### config.mk
export PLATFORM = asap7
export DESIGN_NAME = op_frame_sequencer
export DESIGN_NICKNAME = d
export VERILOG_FILES = /design/src/rtl/op_frame_sequencer_pkg.sv /design/src/rtl/op_frame_sequencer_seq_timer.sv /design/src/rtl/op_frame_sequencer.sv
export SDC_FILE = /design/constraint.sdc
export NUM_CORES = 1
export LEC_CHECK = 0
export BUFFER_PORTS_ARGS = -buffer_cell BUFx2_ASAP7_75t_R
export CAP_MARGIN = 20
export CORE_MARGIN = 1
export CORE_UTILIZATION = 53
export CORNER = BC
export DETAILED_ROUTE_END_ITERATION = 10
export GPL_TIMING_DRIVEN = 0
export PLACE_DENSITY = 0.76
export SKIP_CTS_REPAIR_TIMING = 1
export SLEW_MARGIN = 20
export SYNTH_ARGS = -nofsm -noshare
export SYNTH_HDL_FRONTEND = slang
export SYNTH_HIERARCHICAL = 1
export SYNTH_MINIMUM_KEEP_SIZE = 0
export SYNTH_SLANG_ARGS = --single-unit
### constraint.sdc
# times in ps, capacitances in fF
create_clock -name clk -period 280 [get_ports clk]
set_input_delay 14 -clock clk [delete_from_list [all_inputs] [get_ports clk]]
set_output_delay 14 -clock clk [all_outputs]
set_load 1 [all_outputs]
### src/rtl/op_frame_sequencer_pkg.sv
// Package warmup_pkg: shared types for the op_frame_sequencer block.
//  - seq_state_t : sequencer FSM states
//  - err_code_t  : error codes reported on err_code
//  - SYNC_BYTE_DEF, OP_W_DEF, op_t : default frame marker and opcode type
package warmup_pkg;

  localparam logic [7:0] SYNC_BYTE_DEF = 8'hA5;
  localparam int         OP_W_DEF      = 2;

  typedef logic [OP_W_DEF-1:0] op_t;

  typedef enum logic [2:0] {
    IDLE    = 3'd0,
    GET_OP  = 3'd1,
    GET_A   = 3'd2,
    GET_B   = 3'd3,
    GET_CHK = 3'd4,
    ISSUE   = 3'd5,
    WAIT    = 3'd6
  } seq_state_t;

  typedef enum logic [2:0] {
    ERR_NONE    = 3'd0,
    ERR_BAD_OP  = 3'd1,
    ERR_BAD_CHK = 3'd2,
    ERR_RX_TMO  = 3'd3,
    ERR_PU_TMO  = 3'd4,
    ERR_OVERRUN = 3'd5
  } err_code_t;

endpackage

### src/rtl/op_frame_sequencer_seq_timer.sv
// seq_timer: watchdog counter.
//  clk, rst : clock, synchronous active-high reset
//  clr      : zero the count (wins over en)
//  en       : count while high
//  expired  : one-cycle pulse when the count sits at LIMIT-1 while enabled;
//             the count wraps to 0 so a lingering en cannot re-fire at once
module seq_timer #(
  parameter int LIMIT = 16
) (
  input  logic clk,
  input  logic rst,
  input  logic clr,
  input  logic en,
  output logic expired
);

  localparam int            CW   = (LIMIT > 1) ? $clog2(LIMIT) : 1;
  localparam logic [CW-1:0] LAST = CW'(LIMIT - 1);

  logic [CW-1:0] cnt_q, cnt_d;

  always_comb begin
    // A clear in the same cycle means a fresh event arrived, so no expiry.
    expired = en && !clr && (cnt_q == LAST);
    cnt_d   = cnt_q;
    if (clr)          cnt_d = '0;
    else if (expired) cnt_d = '0;
    else if (en)      cnt_d = cnt_q + CW'(1);
  end

  always_ff @(posedge clk) begin
    if (rst) cnt_q <= '0;
    else     cnt_q <= cnt_d;
  end

endmodule

### src/rtl/op_frame_sequencer.sv
// op_frame_sequencer: parses SYNC,OP,A,B,CHK frames from the rx byte stream
// and issues one validated operation to the PU, then holds its result.
//  rx_ready/rx_data           : byte strobe from the UART receiver
//  pu_ready/pu_start          : start handshake (start held until accepted)
//  data_a/data_b/operation    : operands, stable except when entering ISSUE
//  pu_done/pu_result/pu_overflow : PU completion
//  result_data/overflow       : last completed result (held)
//  result_valid               : pulse when result_data updates
//  busy                       : FSM not in IDLE
//  err_valid/err_code         : error pulse and its code
module op_frame_sequencer
  import warmup_pkg::*;
#(
  parameter int                DATA_W     = 8,
  parameter int                OP_W       = 2,
  parameter int                NUM_OPS    = 4,
  parameter logic [DATA_W-1:0] SYNC_BYTE  = DATA_W'(SYNC_BYTE_DEF),
  parameter int                RX_TIMEOUT = 50000,
  parameter int                PU_TIMEOUT = 1024
) (
  input  logic              clk,
  input  logic              rst,
  input  logic              rx_ready,
  input  logic [DATA_W-1:0] rx_data,
  input  logic              pu_ready,
  output logic              pu_start,
  output logic [DATA_W-1:0] data_a,
  output logic [DATA_W-1:0] data_b,
  output logic [OP_W-1:0]   operation,
  input  logic              pu_done,
  input  logic [DATA_W-1:0] pu_result,
  input  logic              pu_overflow,
  output logic [DATA_W-1:0] result_data,
  output logic              overflow,
  output logic              result_valid,
  output logic              busy,
  output logic              err_valid,
  output logic [2:0]        err_code
);

  localparam logic [DATA_W-1:0] NUM_OPS_V = DATA_W'(NUM_OPS);

  seq_state_t        state_q, state_d;
  logic [OP_W-1:0]   op_sh_q, op_sh_d;
  logic [DATA_W-1:0] a_sh_q, a_sh_d, b_sh_q, b_sh_d;
  logic [DATA_W-1:0] chk_q, chk_d;          // running OP^A^B
  logic [DATA_W-1:0] data_a_q, data_a_d, data_b_q, data_b_d;
  logic [OP_W-1:0]   op_q, op_d;
  logic [DATA_W-1:0] result_q, result_d;
  logic              ovf_q, ovf_d;
  logic              res_vld_q, res_vld_d;
  logic              err_vld_q, err_vld_d;
  err_code_t         err_code_q, err_code_d;

  logic in_frame, accept, rx_tmo, pu_tmo;

  assign in_frame = (state_q == GET_OP) || (state_q == GET_A) ||
                    (state_q == GET_B)  || (state_q == GET_CHK);
  assign accept   = (state_q == ISSUE) && pu_ready;

  // Link watchdog: every byte restarts it, including the SYNC that enters GET_OP.
  seq_timer #(.LIMIT(RX_TIMEOUT)) u_rx_timer (
    .clk(clk), .rst(rst), .clr(rx_ready), .en(in_frame), .expired(rx_tmo)
  );

  // PU watchdog: starts from the accept edge.
  seq_timer #(.LIMIT(PU_TIMEOUT)) u_pu_timer (
    .clk(clk), .rst(rst), .clr(accept), .en(state_q == WAIT), .expired(pu_tmo)
  );

  always_comb begin
    state_d    = state_q;
    op_sh_d    = op_sh_q;
    a_sh_d     = a_sh_q;
    b_sh_d     = b_sh_q;
    chk_d      = chk_q;
    data_a_d   = data_a_q;
    data_b_d   = data_b_q;
    op_d       = op_q;
    result_d   = result_q;
    ovf_d      = ovf_q;
    res_vld_d  = 1'b0;
    err_vld_d  = 1'b0;
    err_code_d = err_code_q;

    unique case (state_q)
      IDLE: begin
        if (rx_ready && rx_data == SYNC_BYTE) state_d = GET_OP;
      end
      GET_OP: begin
        if (rx_ready) begin
          if (rx_data >= NUM_OPS_V) begin
            err_vld_d  = 1'b1;
            err_code_d = ERR_BAD_OP;
            state_d    = IDLE;
          end else begin
            op_sh_d = rx_data[OP_W-1:0];
            chk_d   = rx_data;
            state_d = GET_A;
          end
        end else if (rx_tmo) begin
          err_vld_d  = 1'b1;
          err_code_d = ERR_RX_TMO;
          state_d    = IDLE;
        end
      end
      GET_A, GET_B: begin
        if (rx_ready) begin
          if (state_q == GET_A) begin
            a_sh_d  = rx_data;
            state_d = GET_B;
          end else begin
            b_sh_d  = rx_data;
            state_d = GET_CHK;
          end
          chk_d = chk_q ^ rx_data;
        end else if (rx_tmo) begin
          err_vld_d  = 1'b1;
          err_code_d = ERR_RX_TMO;
          state_d    = IDLE;
        end
      end
      GET_CHK: begin
        if (rx_ready) begin
          if (rx_data != chk_q) begin
            err_vld_d  = 1'b1;
            err_code_d = ERR_BAD_CHK;
            state_d    = IDLE;
          end else begin
            // The only point where the PU-facing operands change.
            data_a_d = a_sh_q;
            data_b_d = b_sh_q;
            op_d     = op_sh_q;
            state_d  = ISSUE;
          end
        end else if (rx_tmo) begin
          err_vld_d  = 1'b1;
          err_code_d = ERR_RX_TMO;
          state_d    = IDLE;
        end
      end
      ISSUE: begin
        if (accept) state_d = WAIT;
        if (rx_ready) begin
          err_vld_d  = 1'b1;
          err_code_d = ERR_OVERRUN;
        end
      end
      WAIT: begin
        // Priority: completion, then PU timeout, then overrun.
        if (pu_done) begin
          result_d  = pu_result;
          ovf_d     = pu_overflow;
          res_vld_d = 1'b1;
          state_d   = IDLE;
        end else if (pu_tmo) begin
          err_vld_d  = 1'b1;
          err_code_d = ERR_PU_TMO;
          state_d    = IDLE;
        end else if (rx_ready) begin
          err_vld_d  = 1'b1;
          err_code_d = ERR_OVERRUN;
        end
      end
      default: state_d = IDLE;
    endcase
  end

  always_ff @(posedge clk) begin
    if (rst) begin
      state_q    <= IDLE;
      op_sh_q    <= '0;
      a_sh_q     <= '0;
      b_sh_q     <= '0;
      chk_q      <= '0;
      data_a_q   <= '0;
      data_b_q   <= '0;
      op_q       <= '0;
      result_q   <= '0;
      ovf_q      <= 1'b0;
      res_vld_q  <= 1'b0;
      err_vld_q  <= 1'b0;
      err_code_q <= ERR_NONE;
    end else begin
      state_q    <= state_d;
      op_sh_q    <= op_sh_d;
      a_sh_q     <= a_sh_d;
      b_sh_q     <= b_sh_d;
      chk_q      <= chk_d;
      data_a_q   <= data_a_d;
      data_b_q   <= data_b_d;
      op_q       <= op_d;
      result_q   <= result_d;
      ovf_q      <= ovf_d;
      res_vld_q  <= res_vld_d;
      err_vld_q  <= err_vld_d;
      err_code_q <= err_code_d;
    end
  end

  assign pu_start     = (state_q == ISSUE);
  assign busy         = (state_q != IDLE);
  assign data_a       = data_a_q;
  assign data_b       = data_b_q;
  assign operation    = op_q;
  assign result_data  = result_q;
  assign overflow     = ovf_q;
  assign result_valid = res_vld_q;
  assign err_valid    = err_vld_q;
  assign err_code     = err_code_q;

endmodule

### asap7_excerpts/config.mk
# Excerpt of asap7/config.mk
# A value set with ?= is a default, which the design's own settings replace.
export DONT_USE_CELLS          = *x1p*_ASAP7* *xp*_ASAP7*
export DONT_USE_CELLS          += SDF* ICG*
export MIN_ROUTING_LAYER       ?= M2
export MIN_CLK_ROUTING_LAYER   ?= M4
export MAX_ROUTING_LAYER       ?= M7
### asap7_excerpts/tech.lef
# Excerpt of asap7/lef/asap7_tech_1x_201209.lef
LAYER M1
  TYPE ROUTING ;
  DIRECTION VERTICAL ;
  PITCH 0.036 ;
  WIDTH 0.018 ;
END M1
LAYER M2
  TYPE ROUTING ;
  DIRECTION HORIZONTAL ;
  WIDTH 0.018 ;
  PITCH 0.045 0.036 ;
END M2
LAYER M3
  TYPE ROUTING ;
  DIRECTION VERTICAL ;
  PITCH 0.036 ;
  WIDTH 0.018 ;
END M3
LAYER M4
  TYPE ROUTING ;
  DIRECTION HORIZONTAL ;
  PITCH 0.048 ;
  WIDTH 0.024 ;
END M4
LAYER M5
  TYPE ROUTING ;
  DIRECTION VERTICAL ;
  PITCH 0.048 ;
  WIDTH 0.024 ;
END M5
LAYER M6
  TYPE ROUTING ;
  DIRECTION HORIZONTAL ;
  PITCH 0.064 ;
  WIDTH 0.032 ;
END M6
LAYER M7
  TYPE ROUTING ;
  DIRECTION VERTICAL ;
  PITCH 0.064 ;
  WIDTH 0.032 ;
  TYPE ROUTING ;
  DIRECTION VERTICAL ;
END M7
# Excerpt of asap7/lef/asap7sc7p5t_28_R_1x_220121a.lef
SITE asap7sc7p5t
  CLASS CORE ;
  SIZE 0.054 BY 0.270 ;
END asap7sc7p5t
### asap7_excerpts/setRC.tcl
# Excerpt of asap7/setRC.tcl
# kohm/um and fF/um, for estimates until the routed wires are extracted.
set_layer_rc -layer M2 -resistance 4.62311E-02 -capacitance 1.84542E-01
set_layer_rc -layer M3 -resistance 3.63251E-02 -capacitance 1.53955E-01
set_layer_rc -layer M4 -resistance 2.03083E-02 -capacitance 1.89434E-01
set_layer_rc -layer M5 -resistance 1.93005E-02 -capacitance 1.71593E-01
set_layer_rc -layer M6 -resistance 1.18619E-02 -capacitance 1.76146E-01
set_layer_rc -layer M7 -resistance 1.25311E-02 -capacitance 1.47030E-01
set_wire_rc -signal -resistance 3.23151E-02 -capacitance 1.73323E-01
set_wire_rc -clock -resistance 5.13971E-02 -capacitance 1.44549E-01
### asap7_excerpts/cells.lib
/* An excerpt, not the whole library; the values are those that the flow read. Cells: for some kinds
   of gate, the type with the most instances after synthesis of run 1. It also covers part of the
   worst setup path after synthesis of run 1. Some of that path's arcs have their delay table, in
   full. Units and nominal conditions, the same in each file, are given once. Everything else is
   left out. */
/* asap7/lib/NLDM/asap7sc7p5t_OA_RVT_FF_nldm_211120.lib.gz */
library (asap7sc7p5t_OA_RVT_FF_nldm_211120) {
  delay_model : table_lookup;
  capacitive_load_unit (1,ff);
  leakage_power_unit : "1pW";
  time_unit : "1ps";
  voltage_unit : "1V";
  nom_temperature : 0;
  nom_voltage : 0.77;
  operating_conditions (PVT_0P77V_0C) {
    process : 1;
    temperature : 0;
    voltage : 0.77;
  }
  lu_table_template (delay_template_7x7_x1) {
    variable_1 : input_net_transition;
    variable_2 : total_output_net_capacitance;
  }
  cell (OA211x2_ASAP7_75t_R) {
    area : 0.11664;
    leakage_power () {
      value : 109.87;
    }
    pin (Y) {
      direction : output;
      function : "(A1 * B * C) + (A2 * B * C)";
    }
    pin (A1) {
      direction : input;
      capacitance : 0.541166;
    }
    pin (A2) {
      direction : input;
      capacitance : 0.570419;
    }
    pin (B) {
      direction : input;
      capacitance : 0.437017;
    }
    pin (C) {
      direction : input;
      capacitance : 0.447261;
    }
  }
  cell (OA21x2_ASAP7_75t_R) {
    area : 0.10206;
    pin (Y) {
      direction : output;
      function : "(A1 * B) + (A2 * B)";
      timing () {
        related_pin : "A2";
        timing_sense : positive_unate;
        timing_type : combinational;
        cell_rise (delay_template_7x7_x1) {
          index_1 ("5, 10, 20, 40, 80, 160, 320");
          index_2 ("1.44, 2.88, 5.76, 11.52, 23.04, 46.08, 92.16");
          values ( \
            "15.2143, 17.7537, 22.1247, 30.0631, 45.4002, 75.8248, 136.576", \
            "16.5926, 19.1316, 23.4977, 31.4478, 46.7988, 77.2226, 137.975", \
            "19.3188, 21.8512, 26.2193, 34.1652, 49.5141, 79.9477, 140.704", \
            "23.0486, 25.6471, 30.0836, 38.1596, 53.4996, 83.9296, 144.691", \
            "27.9889, 30.6304, 35.08, 43.1209, 58.5988, 89.0958, 149.844", \
            "34.1235, 36.9987, 41.5767, 49.6588, 64.9275, 95.4723, 156.282", \
            "41.4966, 44.7201, 49.645, 57.9895, 73.3779, 103.632, 164.604" \
          );
        }
      }
    }
    pin (A1) {
      direction : input;
      capacitance : 0.618357;
    }
    pin (A2) {
      direction : input;
      capacitance : 0.64849;
    }
    pin (B) {
      direction : input;
      capacitance : 0.636321;
    }
  }
}
/* asap7/lib/NLDM/asap7sc7p5t_SIMPLE_RVT_FF_nldm_211120.lib.gz */
library (asap7sc7p5t_SIMPLE_RVT_FF_nldm_250407) {
  lu_table_template (delay_template_7x7) {
    variable_1 : input_net_transition;
    variable_2 : total_output_net_capacitance;
  }
  cell (AND2x2_ASAP7_75t_R) {
    area : 0.08748;
    pin (Y) {
      direction : output;
      function : "(A * B)";
      timing () {
        related_pin : "A";
        timing_sense : positive_unate;
        timing_type : combinational;
        cell_rise (delay_template_7x7) {
          index_1 ("5, 10, 20, 40, 80, 160, 320");
          index_2 ("1.44, 2.88, 5.76, 11.52, 23.04, 46.08, 92.16");
          values ( \
            "14.6598, 17.17, 21.5001, 29.4075, 44.7369, 75.1888, 135.979", \
            "15.6383, 18.1461, 22.4705, 30.3905, 45.7243, 76.1816, 136.974", \
            "17.3846, 19.9057, 24.2429, 32.1739, 47.51, 77.9639, 138.773", \
            "19.8962, 22.4671, 26.8813, 34.9042, 50.2666, 80.7151, 141.524", \
            "23.2849, 25.939, 30.4172, 38.4643, 53.8928, 84.4278, 145.21", \
            "27.1954, 30.0272, 34.6335, 42.7842, 58.2199, 88.7112, 149.591", \
            "30.6448, 33.8535, 38.8418, 47.1981, 62.8445, 93.355, 154.276" \
          );
        }
      }
    }
    pin (A) {
      direction : input;
      capacitance : 0.565527;
    }
    pin (B) {
      direction : input;
      capacitance : 0.577011;
    }
  }
  cell (NAND2x1_ASAP7_75t_R) {
    area : 0.08748;
    cell_leakage_power : 73.0228;
    leakage_power () {
      value : 73.0228;
    }
    pin (Y) {
      direction : output;
      function : "(!A) + (!B)";
    }
    pin (A) {
      direction : input;
      capacitance : 1.07898;
    }
    pin (B) {
      direction : input;
      capacitance : 1.08055;
    }
  }
}
/* asap7/lib/NLDM/asap7sc7p5t_SEQ_RVT_FF_nldm_220123.lib */
library (asap7sc7p5t_SEQ_RVT_FF_nldm_220123) {
  cell (DFFHQNx1_ASAP7_75t_R) {
    area : 0.2916;
    leakage_power () {
      value : 150.698;
    }
    pin (QN) {
      direction : output;
      function : "IQN";
    }
    pin (CLK) {
      direction : input;
      capacitance : 0.52201;
    }
    pin (D) {
      direction : input;
      capacitance : 0.62135;
    }
    ff (IQN,IQNN) {
      clocked_on : "CLK";
      next_state : "!D";
    }
  }
}
# Word level (Yosys, flattened, before mapping)
# Cells that the tools add are included.
[totals] memories=0 out_inout_bits=34 inputBits=22 regBits=87 ram_bits=0 mem_bits_ro=0 latch_bits=0
[classes] n_shift=0 n_div=0 eq_ne=20 n_reduce_logical=27 n_lt_le_gt_ge=1 add_sub_neg=2 mul=0 bitwise=5 muxes=37
[ops] cell="$mux W3" n=19
[ops] cell="$mux W8" n=3
[ops] cell="$pmux W3 S6" n=1
[ops] cell="$add A16 B1 Y16 const B" n=1
[ops] cell="$eq A16 B16 Y1 const B" n=1
[ops] cell="$pmux W8 S2" n=1
[ops] cell="$pmux W3 S5" n=1
[ops] cell="$reduce_and A3 Y1" n=5
[ops] cell="$ne A2 B2 Y1 const B" n=6
[ops] cell="$add A10 B1 Y10 const B" n=1
[ops] cell="$eq A10 B10 Y1 const B" n=1
[ops] cell="$mux W1" n=10
[ops] cell="$eq A3 B3 Y1 const B" n=3
[ops] cell="$eq A8 B8 Y1 const B" n=1
[ops] cell="$ge A8 B3 Y1 const B" n=1
[ops] cell="$ne A8 B8 Y1" n=1
[ops] cell="$xor A8 B8 Y8" n=1
[ops] cell="$eq A3 B2 Y1 const B" n=2
[ops] cell="$logic_and A1 B1 Y1" n=6
[ops] cell="$ne A3 B2 Y1 const B" n=2
[ops] cell="$reduce_or A3 Y1" n=2
[ops] cell="$pmux W1 S5" n=1
[ops] cell="$reduce_and A5 Y1" n=1
[ops] cell="$reduce_bool A5 Y1" n=1
[ops] cell="13 further kinds" n=20

# Depth between registers and ports, before layout
# Gate-level depths: netlist of run 1.
[depth] ltp_word=9 mapped_depth=13 mapped_depth_nobuf=11

# Hierarchy
# Netlist of run 1, hierarchy kept.
[by_module_without_submodules] mod="op_frame_sequencer" cells_each=357 area_per_inst_um2=45.111 instances=1
[by_module_without_submodules] mod="seq_timer at u_rx_timer" cells_each=96 area_per_inst_um2=12.947 instances=1
[by_module_without_submodules] mod="seq_timer at u_pu_timer" cells_each=43 area_per_inst_um2=6.240 instances=1

# Worst setup path before layout of run 1
# Ideal clock, no wire load.
[synth_path] path_type="register -> register" startpoint="reg state_q[0]" endpoint="reg err_code_q[0] (netlist: err_code[0])" t_arrival_ps=285.0 path_slack_ps=-15.1 path_stages_with_launch=13 required_ps=269.9 setup_time_ps=10.1 cell_sequence="DFFHQNx1 -> BUFx2 -> AND2x2 -> BUFx2 -> INVx2 -> OR4x1 -> OR3x1 -> INVx1 -> OA21x2 -> OA21x2 -> OA222x2 -> INVx1 -> OA211x2"
[synth_via] elab_cells_between_ends=29 classes_between="eq/ne: 10; mux: 7; reduce/logical: 12"
[synth_lines] item="from (decl)" line_no="op_frame_sequencer.sv:43" source="seq_state_t state_q, state_d;"
[synth_lines] item="from (signal assigned)" line_no="op_frame_sequencer.sv:185" source="state_q <= state_d;"
[synth_lines] item="$eq A3 B3 Y1" line_no="op_frame_sequencer.sv:59" source="assign accept = (state_q == ISSUE) && pu_ready;"
[synth_lines] item="$logic_and A1 B1 Y1" line_no="op_frame_sequencer.sv:59"
[synth_lines] item="$logic_not A1 Y1" line_no="op_frame_sequencer_seq_timer.sv:24" source="expired = en && !clr && (cnt_q == LAST);"
[synth_lines] item="$logic_and A1 B1 Y1 * (2 in series)" line_no="op_frame_sequencer_seq_timer.sv:24"
[synth_lines] item="net pu_tmo" line_no="op_frame_sequencer.sv:55" source="logic in_frame, accept, rx_tmo, pu_tmo;"
[synth_lines] item="$mux W3 *" line_no="op_frame_sequencer.sv:156" source="end else if (pu_tmo) begin"
[synth_lines] item="$mux W3 *" line_no="op_frame_sequencer.sv:151" source="if (pu_done) begin"
[synth_lines] item="$pmux W3 S5 *" line_no="op_frame_sequencer.sv:86" source="unique case (state_q)"
[synth_lines] item="to (signal assigned)" line_no="op_frame_sequencer.sv:197" source="err_code_q <= err_code_d;"
[synth_lines] item="to (decl)" line_no="op_frame_sequencer.sv:53" source="err_code_t err_code_q, err_code_d;"
# The timed path passes the listed nets; every way through them passes the cells marked *. The select of a mux whose other input is x is not followed.
# A chain may end at the register's enable or synchronous reset.

# Worst setup path in the final report of run 1
# Same ends and word-level chain as after synthesis.

# Cells and area after synthesis of run 1, for the excerpt's cell types
[synth_cell_usage] cell_type="DFFHQNx1" n=87 area_um2=25.369
[synth_cell_usage] cell_type="NAND2x1" n=62 area_um2=5.424
[synth_cell_usage] cell_type="OA211x2" n=56 area_um2=6.532
[synth_cell_usage] cell_type="OA21x2" n=22 area_um2=2.245
[synth_cell_usage] cell_type="AND2x2" n=12 area_um2=1.050
[synth_cell_usage] cell_type="other types (33)" n=257 area_um2=23.678
[synth_cell_usage] cell_type="all cells" n=496 area_um2=64.298

# Cell delays on the worst setup path before layout of run 1
# Ideal clock, no wire load.
[synth_launch] path_type="register -> register" launch_clock_arrival_ps=0.0
[synth_arcs] cell_type="DFFHQNx1" arc="CLK to QN" edge_in_out="rise to rise" input_slew_ps=0.0 fanout=4 output_load_fF=2.51 cell_delay_ps=39.6
[synth_arcs] cell_type="BUFx2" arc="A to Y" edge_in_out="rise to rise" input_slew_ps=23.7 fanout=10 output_load_fF=7.23 cell_delay_ps=26.2
[synth_arcs] cell_type="AND2x2" arc="A to Y" edge_in_out="rise to rise" input_slew_ps=24.5 fanout=9 output_load_fF=5.87 cell_delay_ps=25.0
[synth_arcs] cell_type="BUFx2" arc="A to Y" edge_in_out="rise to rise" input_slew_ps=21.5 fanout=11 output_load_fF=8.11 cell_delay_ps=26.9
[synth_arcs] cell_type="INVx2" arc="A to Y" edge_in_out="rise to fall" input_slew_ps=27.0 fanout=9 output_load_fF=6.92 cell_delay_ps=17.1
[synth_arcs] cell_type="OR4x1" arc="A to Y" edge_in_out="fall to fall" input_slew_ps=22.3 fanout=2 output_load_fF=1.73 cell_delay_ps=29.8
[synth_arcs] cell_type="OR3x1" arc="C to Y" edge_in_out="fall to fall" input_slew_ps=15.2 fanout=2 output_load_fF=1.34 cell_delay_ps=23.7
[synth_arcs] cell_type="INVx1" arc="A to Y" edge_in_out="fall to rise" input_slew_ps=11.7 fanout=5 output_load_fF=3.20 cell_delay_ps=14.0
[synth_arcs] cell_type="OA21x2" arc="A2 to Y" edge_in_out="rise to rise" input_slew_ps=21.5 fanout=1 output_load_fF=0.65 cell_delay_ps=18.2
[synth_arcs] cell_type="OA21x2" arc="A2 to Y" edge_in_out="rise to rise" input_slew_ps=6.9 fanout=1 output_load_fF=0.61 cell_delay_ps=14.3
[synth_arcs] cell_type="OA222x2" arc="C1 to Y" edge_in_out="rise to rise" input_slew_ps=6.7 fanout=1 output_load_fF=0.68 cell_delay_ps=24.1
[synth_arcs] cell_type="INVx1" arc="A to Y" edge_in_out="rise to fall" input_slew_ps=8.9 fanout=1 output_load_fF=0.57 cell_delay_ps=5.2
[synth_arcs] cell_type="OA211x2" arc="A2 to Y" edge_in_out="fall to fall" input_slew_ps=5.6 fanout=1 output_load_fF=0.62 cell_delay_ps=20.8
[synth_path_end] t_arrival_ps=285.0 required_ps=269.9 path_slack_ps=-15.1

==> impl_metrics.py, run 1 <==
metrics = {
    "run_status": {
        "status": "complete, no violations",
    },
    "global_routing": {
        "first_global_vias": 4308,
        "grt_pass1_wl_mm": 1.92,
        "grt-ovfl-total": 0,
        "grtUsageTotal_pct": 8.74,
        "grt_max_degree": 14,
    },
    "hold_path": {
        "hp-class": "input pin to flip-flop",
    },
    "clock_network": {
        "numClockSinks": 87,
        "cts_inserted_buffers": 9,
        "cts_root_buf": "BUFx4",
        "cts.path.max_buffers": 2,
        "htreeDepth": 3,
        "insertion_delay_ps": 48,
        "cts_tree": "done",
        "clk_pin_slew_ps": 19,
    },
    "timing": {
        "worst-slew-pin-transition_ps": 51.0,
        "layout_min_cycle_time_ps": 270,
        "fmax_mhz": 3710,
        "finalClockSkew_ps": 2.93,
        "slew_viol_final": 0,
        "post-route-period-util_pct": 96.4,
        "finalHoldViolCount": 0,
        "rsz0062_at_grt": "false",
        "setup_viol": 0,
        "relSlewSlack_pct": 84.1,
    },
    "placement": {
        "io_buffers": 55,
        "postPlaceCellArea_um2": 70.8,
        "hpwl_um": 874,
        "dp_cells": 631,
        "place_congestion": 0.603,
    },
    "yosys": {
        "syn_nets": 518,
        "synth_compound_area_share_pct": 21.3,
        "async_flop_share_pct": 0,
        "ys_seq_area_share_pct": 39.5,
        "yosys_warnings": 34,
        "syn-cell-area_um2": 64.3,
        "synth-simple-area-share_pct": 26.8,
        "synth-adder-area-share_pct": 0,
        "synth_comb_area_leader": "simple AND/OR/NAND/NOR gates",
        "ys.flop_type": "DFFHQNx1",
        "syn_area_per_cell_um2": 0.130,
        "synth_seq_cells": 87,
        "synthXorXnorAreaFrac_pct": 4.24,
        "synth_cells": 496,
        "synthDistinctLibCells": 38,
    },
    "routing": {
        "wl_m3_um": 565,
        "vias": 4719,
        "drtIter0Drc": 88,
        "via_per_inst": 6.92,
        "ant_nets": 0,
        "wl_m2_um": 492,
        "drtPass1Iterations": 4,
        "wl_per_cell_um": 1.78,
        "wl_m4_um": 102,
        "drc": 0,
        "routed_wl_mm": 1.21,
    },
    "final_layout": {
        "drive_above_1_share_pct": 48.5,
        "antenna_cells": 0,
        "area_growth_pct": 17.9,
        "finalInstanceArea_um2": 75.8,
        "final_cells": 682,
        "regArea_um2": 25.4,
        "nFillCells": 642,
        "multiInputGateArea_um2": 34.0,
        "final_nets": 619,
    },
    "power_and_ir_drop": {
        "p_total_mw": 1.37,
        "combPwrFrac_pct": 36.9,
        "ir_worst_vdd_v": 0.00829,
        "p_clk_share_pct": 22.8,
        "p_leak_nw": 52.7,
        "p_sw_mw": 0.439,
        "p_int_mw": 0.932,
        "pwr_density_cell_nw_per_um2": 18100,
        "seqPwrFrac_pct": 40.2,
        "switching_share_pct": 32.0,
    },
    "worst_setup_path": {
        "worstPathCellList": "BUFx6f -> AND2x4 -> BUFx12f -> INVx3 -> OR4x1 -> OR3x1 -> INVx2 -> OA21x2 -> OA21x2 -> OA222x2 -> INVx1 -> OA211x2",
        "critPathMaxStageDelay_ps": 48,
        "slowest_stage": "DFFHQNx1",
        "path_max_fanout": 11,
        "path_delay_family": "compound AO/OA/AOI/OAI gates",
        "critical_path_class": "flip-flop to flip-flop",
        "arrival_ps": 316,
        "startpoint_type": "flip-flop",
        "critPathBufInv": 5,
        "cp_common_cell": "OA21x2",
        "cp-end-kind": "flip-flop",
        "cp.required_ps": 326,
    },
    "die": {
        "die_w_um": 13.0,
        "ios": 56,
        "fp-row-count": 40,
        "die_h_um": 13.0,
        "start_util_pct": 54.3,
        "coreArea_um2": 118,
        "die-area_um2": 169,
    },
    "job": {
        "max-cap-violations": 0,
    },
}
==> power groups by stage <==
stage          Combinational [mW]  Sequential, mW  Clock, mW
2_1_floorplan               0.417           0.567          0
3_3_place_gp                0.474           0.569          0
3_5_place_dp                0.478           0.570          0
4_1_cts                     0.479           0.551      0.318
5_1_grt                     0.528           0.553      0.330
6_report                    0.506           0.552      0.313
==> per-layer routing <==
layer,track usage [%],vias up,part of all wire [%]
M1,-,1925,-
M2,20.6,2515,41
M3,16.3,233,47
M4,2.03,46,8.4
M5,4.03,0,4.3
M6,0,0,0
M7,0,-,0
==> synthesized netlist by cell type, drive strengths merged, types with 2 or more instances <==
cell type	instances	area share, %
AND5	3	0.54
INV	55	3.9
OR4	11	1.9
OA211	56	10
NOR2	20	2.7
OA21	22	3.5
AO32	5	0.91
OR2	9	1.2
XNOR2	5	1.2
AND2	12	1.6
BUF	31	4.4
DFFHQN	87	39
AOI21	2	0.36
AO21	18	2.4
AND4	16	2.8
OR5	3	0.57
AND3	17	2.4
XOR2	12	3.0
OR3	30	4.3
OAI21	14	2.5
NAND2	62	8.4
==> final timing paths <==
| path | cells after the start | startpoint | endpoint | slack, ps |
|---|---|---|---|---|
| worst min-delay path | 3 | pu_done | result_valid | 3 |
| worst max register to register | 12 | state_q[0] | err_code[0] | 10 |
| worst min register to register | 2 | u_pu_timer/cnt_q[6] | u_pu_timer/cnt_q[6] | 45 |
| worst max-delay path | 12 | state_q[0] | err_code[0] | 10 |
==> metrics by stage <==
stage	worst slack [ps]	setup TNS, ps	util [%]	hold WS (ps)
6_report	10.1	0	64.0	3.25
5_1_grt	1.51	0	64.0	1.61
4_1_cts	-16.6	-22.8	61.4	-18.8
3_5_place_dp	-19.8	-32.1	59.8	34.5
3_3_place_gp	-19.1	-27.5	59.8	34.4
2_1_floorplan	3.40	0	-	10.4
==> cell type report <==
class | instances | area share [%]
Clock buffer | 15 | 2.39
Sequential cell | 87 | 33.5
Multi-Input combinational cell | 323 | 44.8
Inverter | 55 | 3.33
Timing Repair Buffer | 90 | 8.73
Tap cell | 80 | 3.08
Clock inverter | 1 | 0.0962
Buffer | 31 | 4.10
==> worst reg2reg max path, delay by kind of cell (launching register included) <==
family,cells,stage delay (ps)
and+or+nand+nor,3,78
AOI/OAI and AO/OA,4,77
buffers and inverters,5,65
DFF,1,48
==> sequential cells by signal (all words and copies together) (netlist names) <==
signal and count:
op_sh_q 2, state_q 3, overflow 1, u_pu_timer/cnt_q 10
result_valid 1, b_sh_q 8, operation 2, data_a 8
err_code 3, data_b 8, err_valid 1, result_data 8
u_rx_timer/cnt_q 16, a_sh_q 8, chk_q 8
==> cells in the final DEF (no fill, tap or decap), types with 6 or more instances in the layout <==
cell type,synthesis,final
AND3x1,11,10
OR3x1,24,24
NOR2x1,20,20
INVx1,52,51
AO21x1,18,18
OAI21x1,14,14
OR4x1,6,6
BUFx2,20,104
OA211x2,56,56
AND4x1,6,6
AND4x2,10,10
BUFx3,6,11
BUFx4,0,9
DFFHQNx1,87,87
AND3x2,6,6
AND2x2,12,11
NAND2x1,62,61
OR2x2,9,9
XOR2x2,12,12
OA21x2,22,22
==> cells by family after synthesis <==
kind of cell | count (synthesis)
xor gates and xnor gates | 17
DFF | 87
buffers and inverters | 86
AOI/OAI and AO/OA | 122
and+or+nand+nor | 184
Power figures use the tool's default switching activity.
==> run 2, diff against run 1 <==
ABC_AREA = 1   (was unset)
CORE_UTILIZATION = 38   (was 53)
PLACE_DENSITY = 0.55   (was 0.76)
clock period = 308 ps   (was 280 ps; I/O delays follow)
==> impl_metrics.py, run 2 <==
metrics = {
    "worst_setup_path": {
        "cp-end-kind": "flip-flop",
        "reg2reg_slack_ps": 14,
        "critical_path_class": "flip-flop to flip-flop",
        "path_max_fanout": 7,
        "startpoint_type": "flip-flop",
        "cp.required_ps": 345,
        "arrival_ps": 331,
    },
    "die": {
        "die-area_um2": 263,
        "coreArea_um2": 199,
        "fp-row-count": 52,
        "die_h_um": 16.2,
        "die_w_um": 16.2,
        "start_util_pct": 38.7,
        "ios": 56,
    },
    "final_layout": {
        "drive_above_1_share_pct": 36.0,
        "area_growth_pct": 14.3,
        "antenna_cells": 0,
        "largest_register": "u_rx_timer/cnt_q",
        "mostFrequentLayoutCells": "NOR2x1 (102), INVx1 (99), DFFHQNx1 (87)",
        "regArea_um2": 25.4,
        "final_nets": 742,
        "final_common_cell": "NOR2x1",
        "nFillCells": 1022,
        "largest_reg_flops": 16,
        "multiInputGateArea_um2": 44.1,
        "top_regs": "u_rx_timer/cnt_q: 16 flops, u_pu_timer/cnt_q: 10 flops",
    },
    "routing": {
        "drtIter0Drc": 68,
        "wl_m3_um": 680,
        "vias": 4947,
        "highest_layer": "M5",
        "wl_per_cell_um": 1.64,
        "drc": 0,
        "via_per_inst": 5.97,
        "ant_nets": 0,
        "wl_m4_um": 69,
        "routed_wl_mm": 1.36,
        "drtPass1Iterations": 2,
        "wl_m2_um": 561,
    },
    "global_routing": {
        "first_global_vias": 4908,
        "grt_max_degree": 16,
        "grt_pass1_wl_mm": 2.21,
        "grtUsageTotal_pct": 6.45,
        "grt-ovfl-total": 0,
    },
    "power_and_ir_drop": {
        "pwr_density_cell_nw_per_um2": 10400,
        "ir_worst_vdd_v": 0.00337,
        "p_leak_nw": 55.9,
        "p_total_mw": 0.911,
    },
    "timing": {
        "setup_viol": 0,
        "finalHoldViolCount": 0,
        "finalClockSkew_ps": 3.50,
        "rsz0062_at_grt": "false",
        "layout_min_cycle_time_ps": 294,
        "slew_viol_final": 0,
        "fin_setup_tns_ps": 0,
        "worst-slew-pin-transition_ps": 71.2,
        "post-route-period-util_pct": 95.4,
        "fmax_mhz": 3400,
        "relSlewSlack_pct": 77.8,
    },
    "clock_network": {
        "cts_tree": "done",
        "numClockSinks": 87,
        "cts_root_buf": "BUFx4",
        "cts.path.max_buffers": 2,
        "insertion_delay_ps": 49,
        "cts_inserted_buffers": 9,
        "htreeDepth": 3,
        "clk_pin_slew_ps": 22,
    },
    "yosys": {
        "yosysTopAreaCell": "DFFHQNx1",
        "async_flop_share_pct": 0,
        "synth_top_cell_area_share_pct": 33.0,
        "yosys_warnings": 34,
        "synth_seq_cells": 87,
        "synth_top_cells_by_area": "DFFHQNx1 (33%), NOR2x1 (12%), NAND2x1 (9.4%)",
        "yosys.cell_count.top_type": "NOR2x1",
        "synthDistinctLibCells": 34,
        "ys_seq_area_share_pct": 33.0,
        "synth_cells": 631,
        "ys.flop_type": "DFFHQNx1",
        "syn_area_per_cell_um2": 0.122,
        "ys_top_cells_by_count": "NOR2x1 (102), INVx1 (99), DFFHQNx1 (87)",
        "syn-cell-area_um2": 76.9,
        "syn_nets": 653,
    },
    "placement": {
        "place_congestion": 0.511,
        "io_buffers": 55,
        "hpwl_mm": 1.07,
    },
    "job": {
        "max-cap-violations": 0,
    },
    "hold_path": {
        "hp-class": "input pin to flip-flop",
    },
    "run_status": {
        "status": "complete, no violations",
    },
}
## run 2: layout make-up
type                       instances  share of cell area (%)
tap                              104                    3.45
inverter                         110                    5.79
clock buffer                      12                    2.07
sequential                        87                    28.8
multi-input combinational        410                    50.2
timing repair buffer              79                    6.58
clock inverter                     4                   0.431
buffer                            23                    2.65
## run 2: path summary, 6_finish.rpt
| check | startpoint | endpoint | depth (start not counted) |
|---|---|---|---|
| worst max register to register | state_q[1] | err_code[0] | 16 |
| worst min-delay path | rst | u_rx_timer/cnt_q[15] | 6 |
| worst max-delay path | state_q[1] | err_code[0] | 16 |
| worst min register to register | u_pu_timer/cnt_q[9] | u_pu_timer/cnt_q[9] | 1 |
## run 2: stage by stage
stage	utilization, %	instance area (um^2)	instances	hold WS, ps	setup slack [ps]
finish	44.3	87.9	829	1.43	14.2
global route	44.3	87.9	829	1.55	0.690
CTS	43.4	86.2	806	-18.3	0.00142
detailed placement	42.3	84.0	790	38.1	5.78
global placement	42.3	84.0	790	37.9	5.04
floorplan	-	76.9	631	26.5	25.1
## run 2: power by group
part	internal [mW]	switching, mW	total, mW
combinational	0.0572	0.0875	0.145
clock	0.166	0.163	0.329
sequential	0.433	0.00444	0.437
## run 2: layer usage
metal  track usage [%]  up-vias
M3                13.2      145
M1                   -     2136
M4                1.69       41
M7                   0        -
M6                   0        0
M5                2.39        0
M2                14.1     2625
## run 2: critical path, cell delays in order, from the launching register on
cell and delay, ps:
DFFHQNx1 40, BUFx6f 19, AND2x2 25, NOR2x1 14, OR2x2 19, BUFx4f 17
NAND2x2 10, NOR2x1 13, AND4x2 38, INVx1 11, NAND2x1 11, OAI21x1 11
NOR2x1 10, AOI21x1 8, NAND2x1 12, NAND2x1 8, AOI21x1 10
## run 2: logic make-up after synthesis
group / share of synthesized area [%]
DFF: 33.0
buffers and inverters: 9.74
xor gates and xnor gates: 3.96
AOI/OAI and AO/OA: 16.8
and+or+nand+nor: 36.5
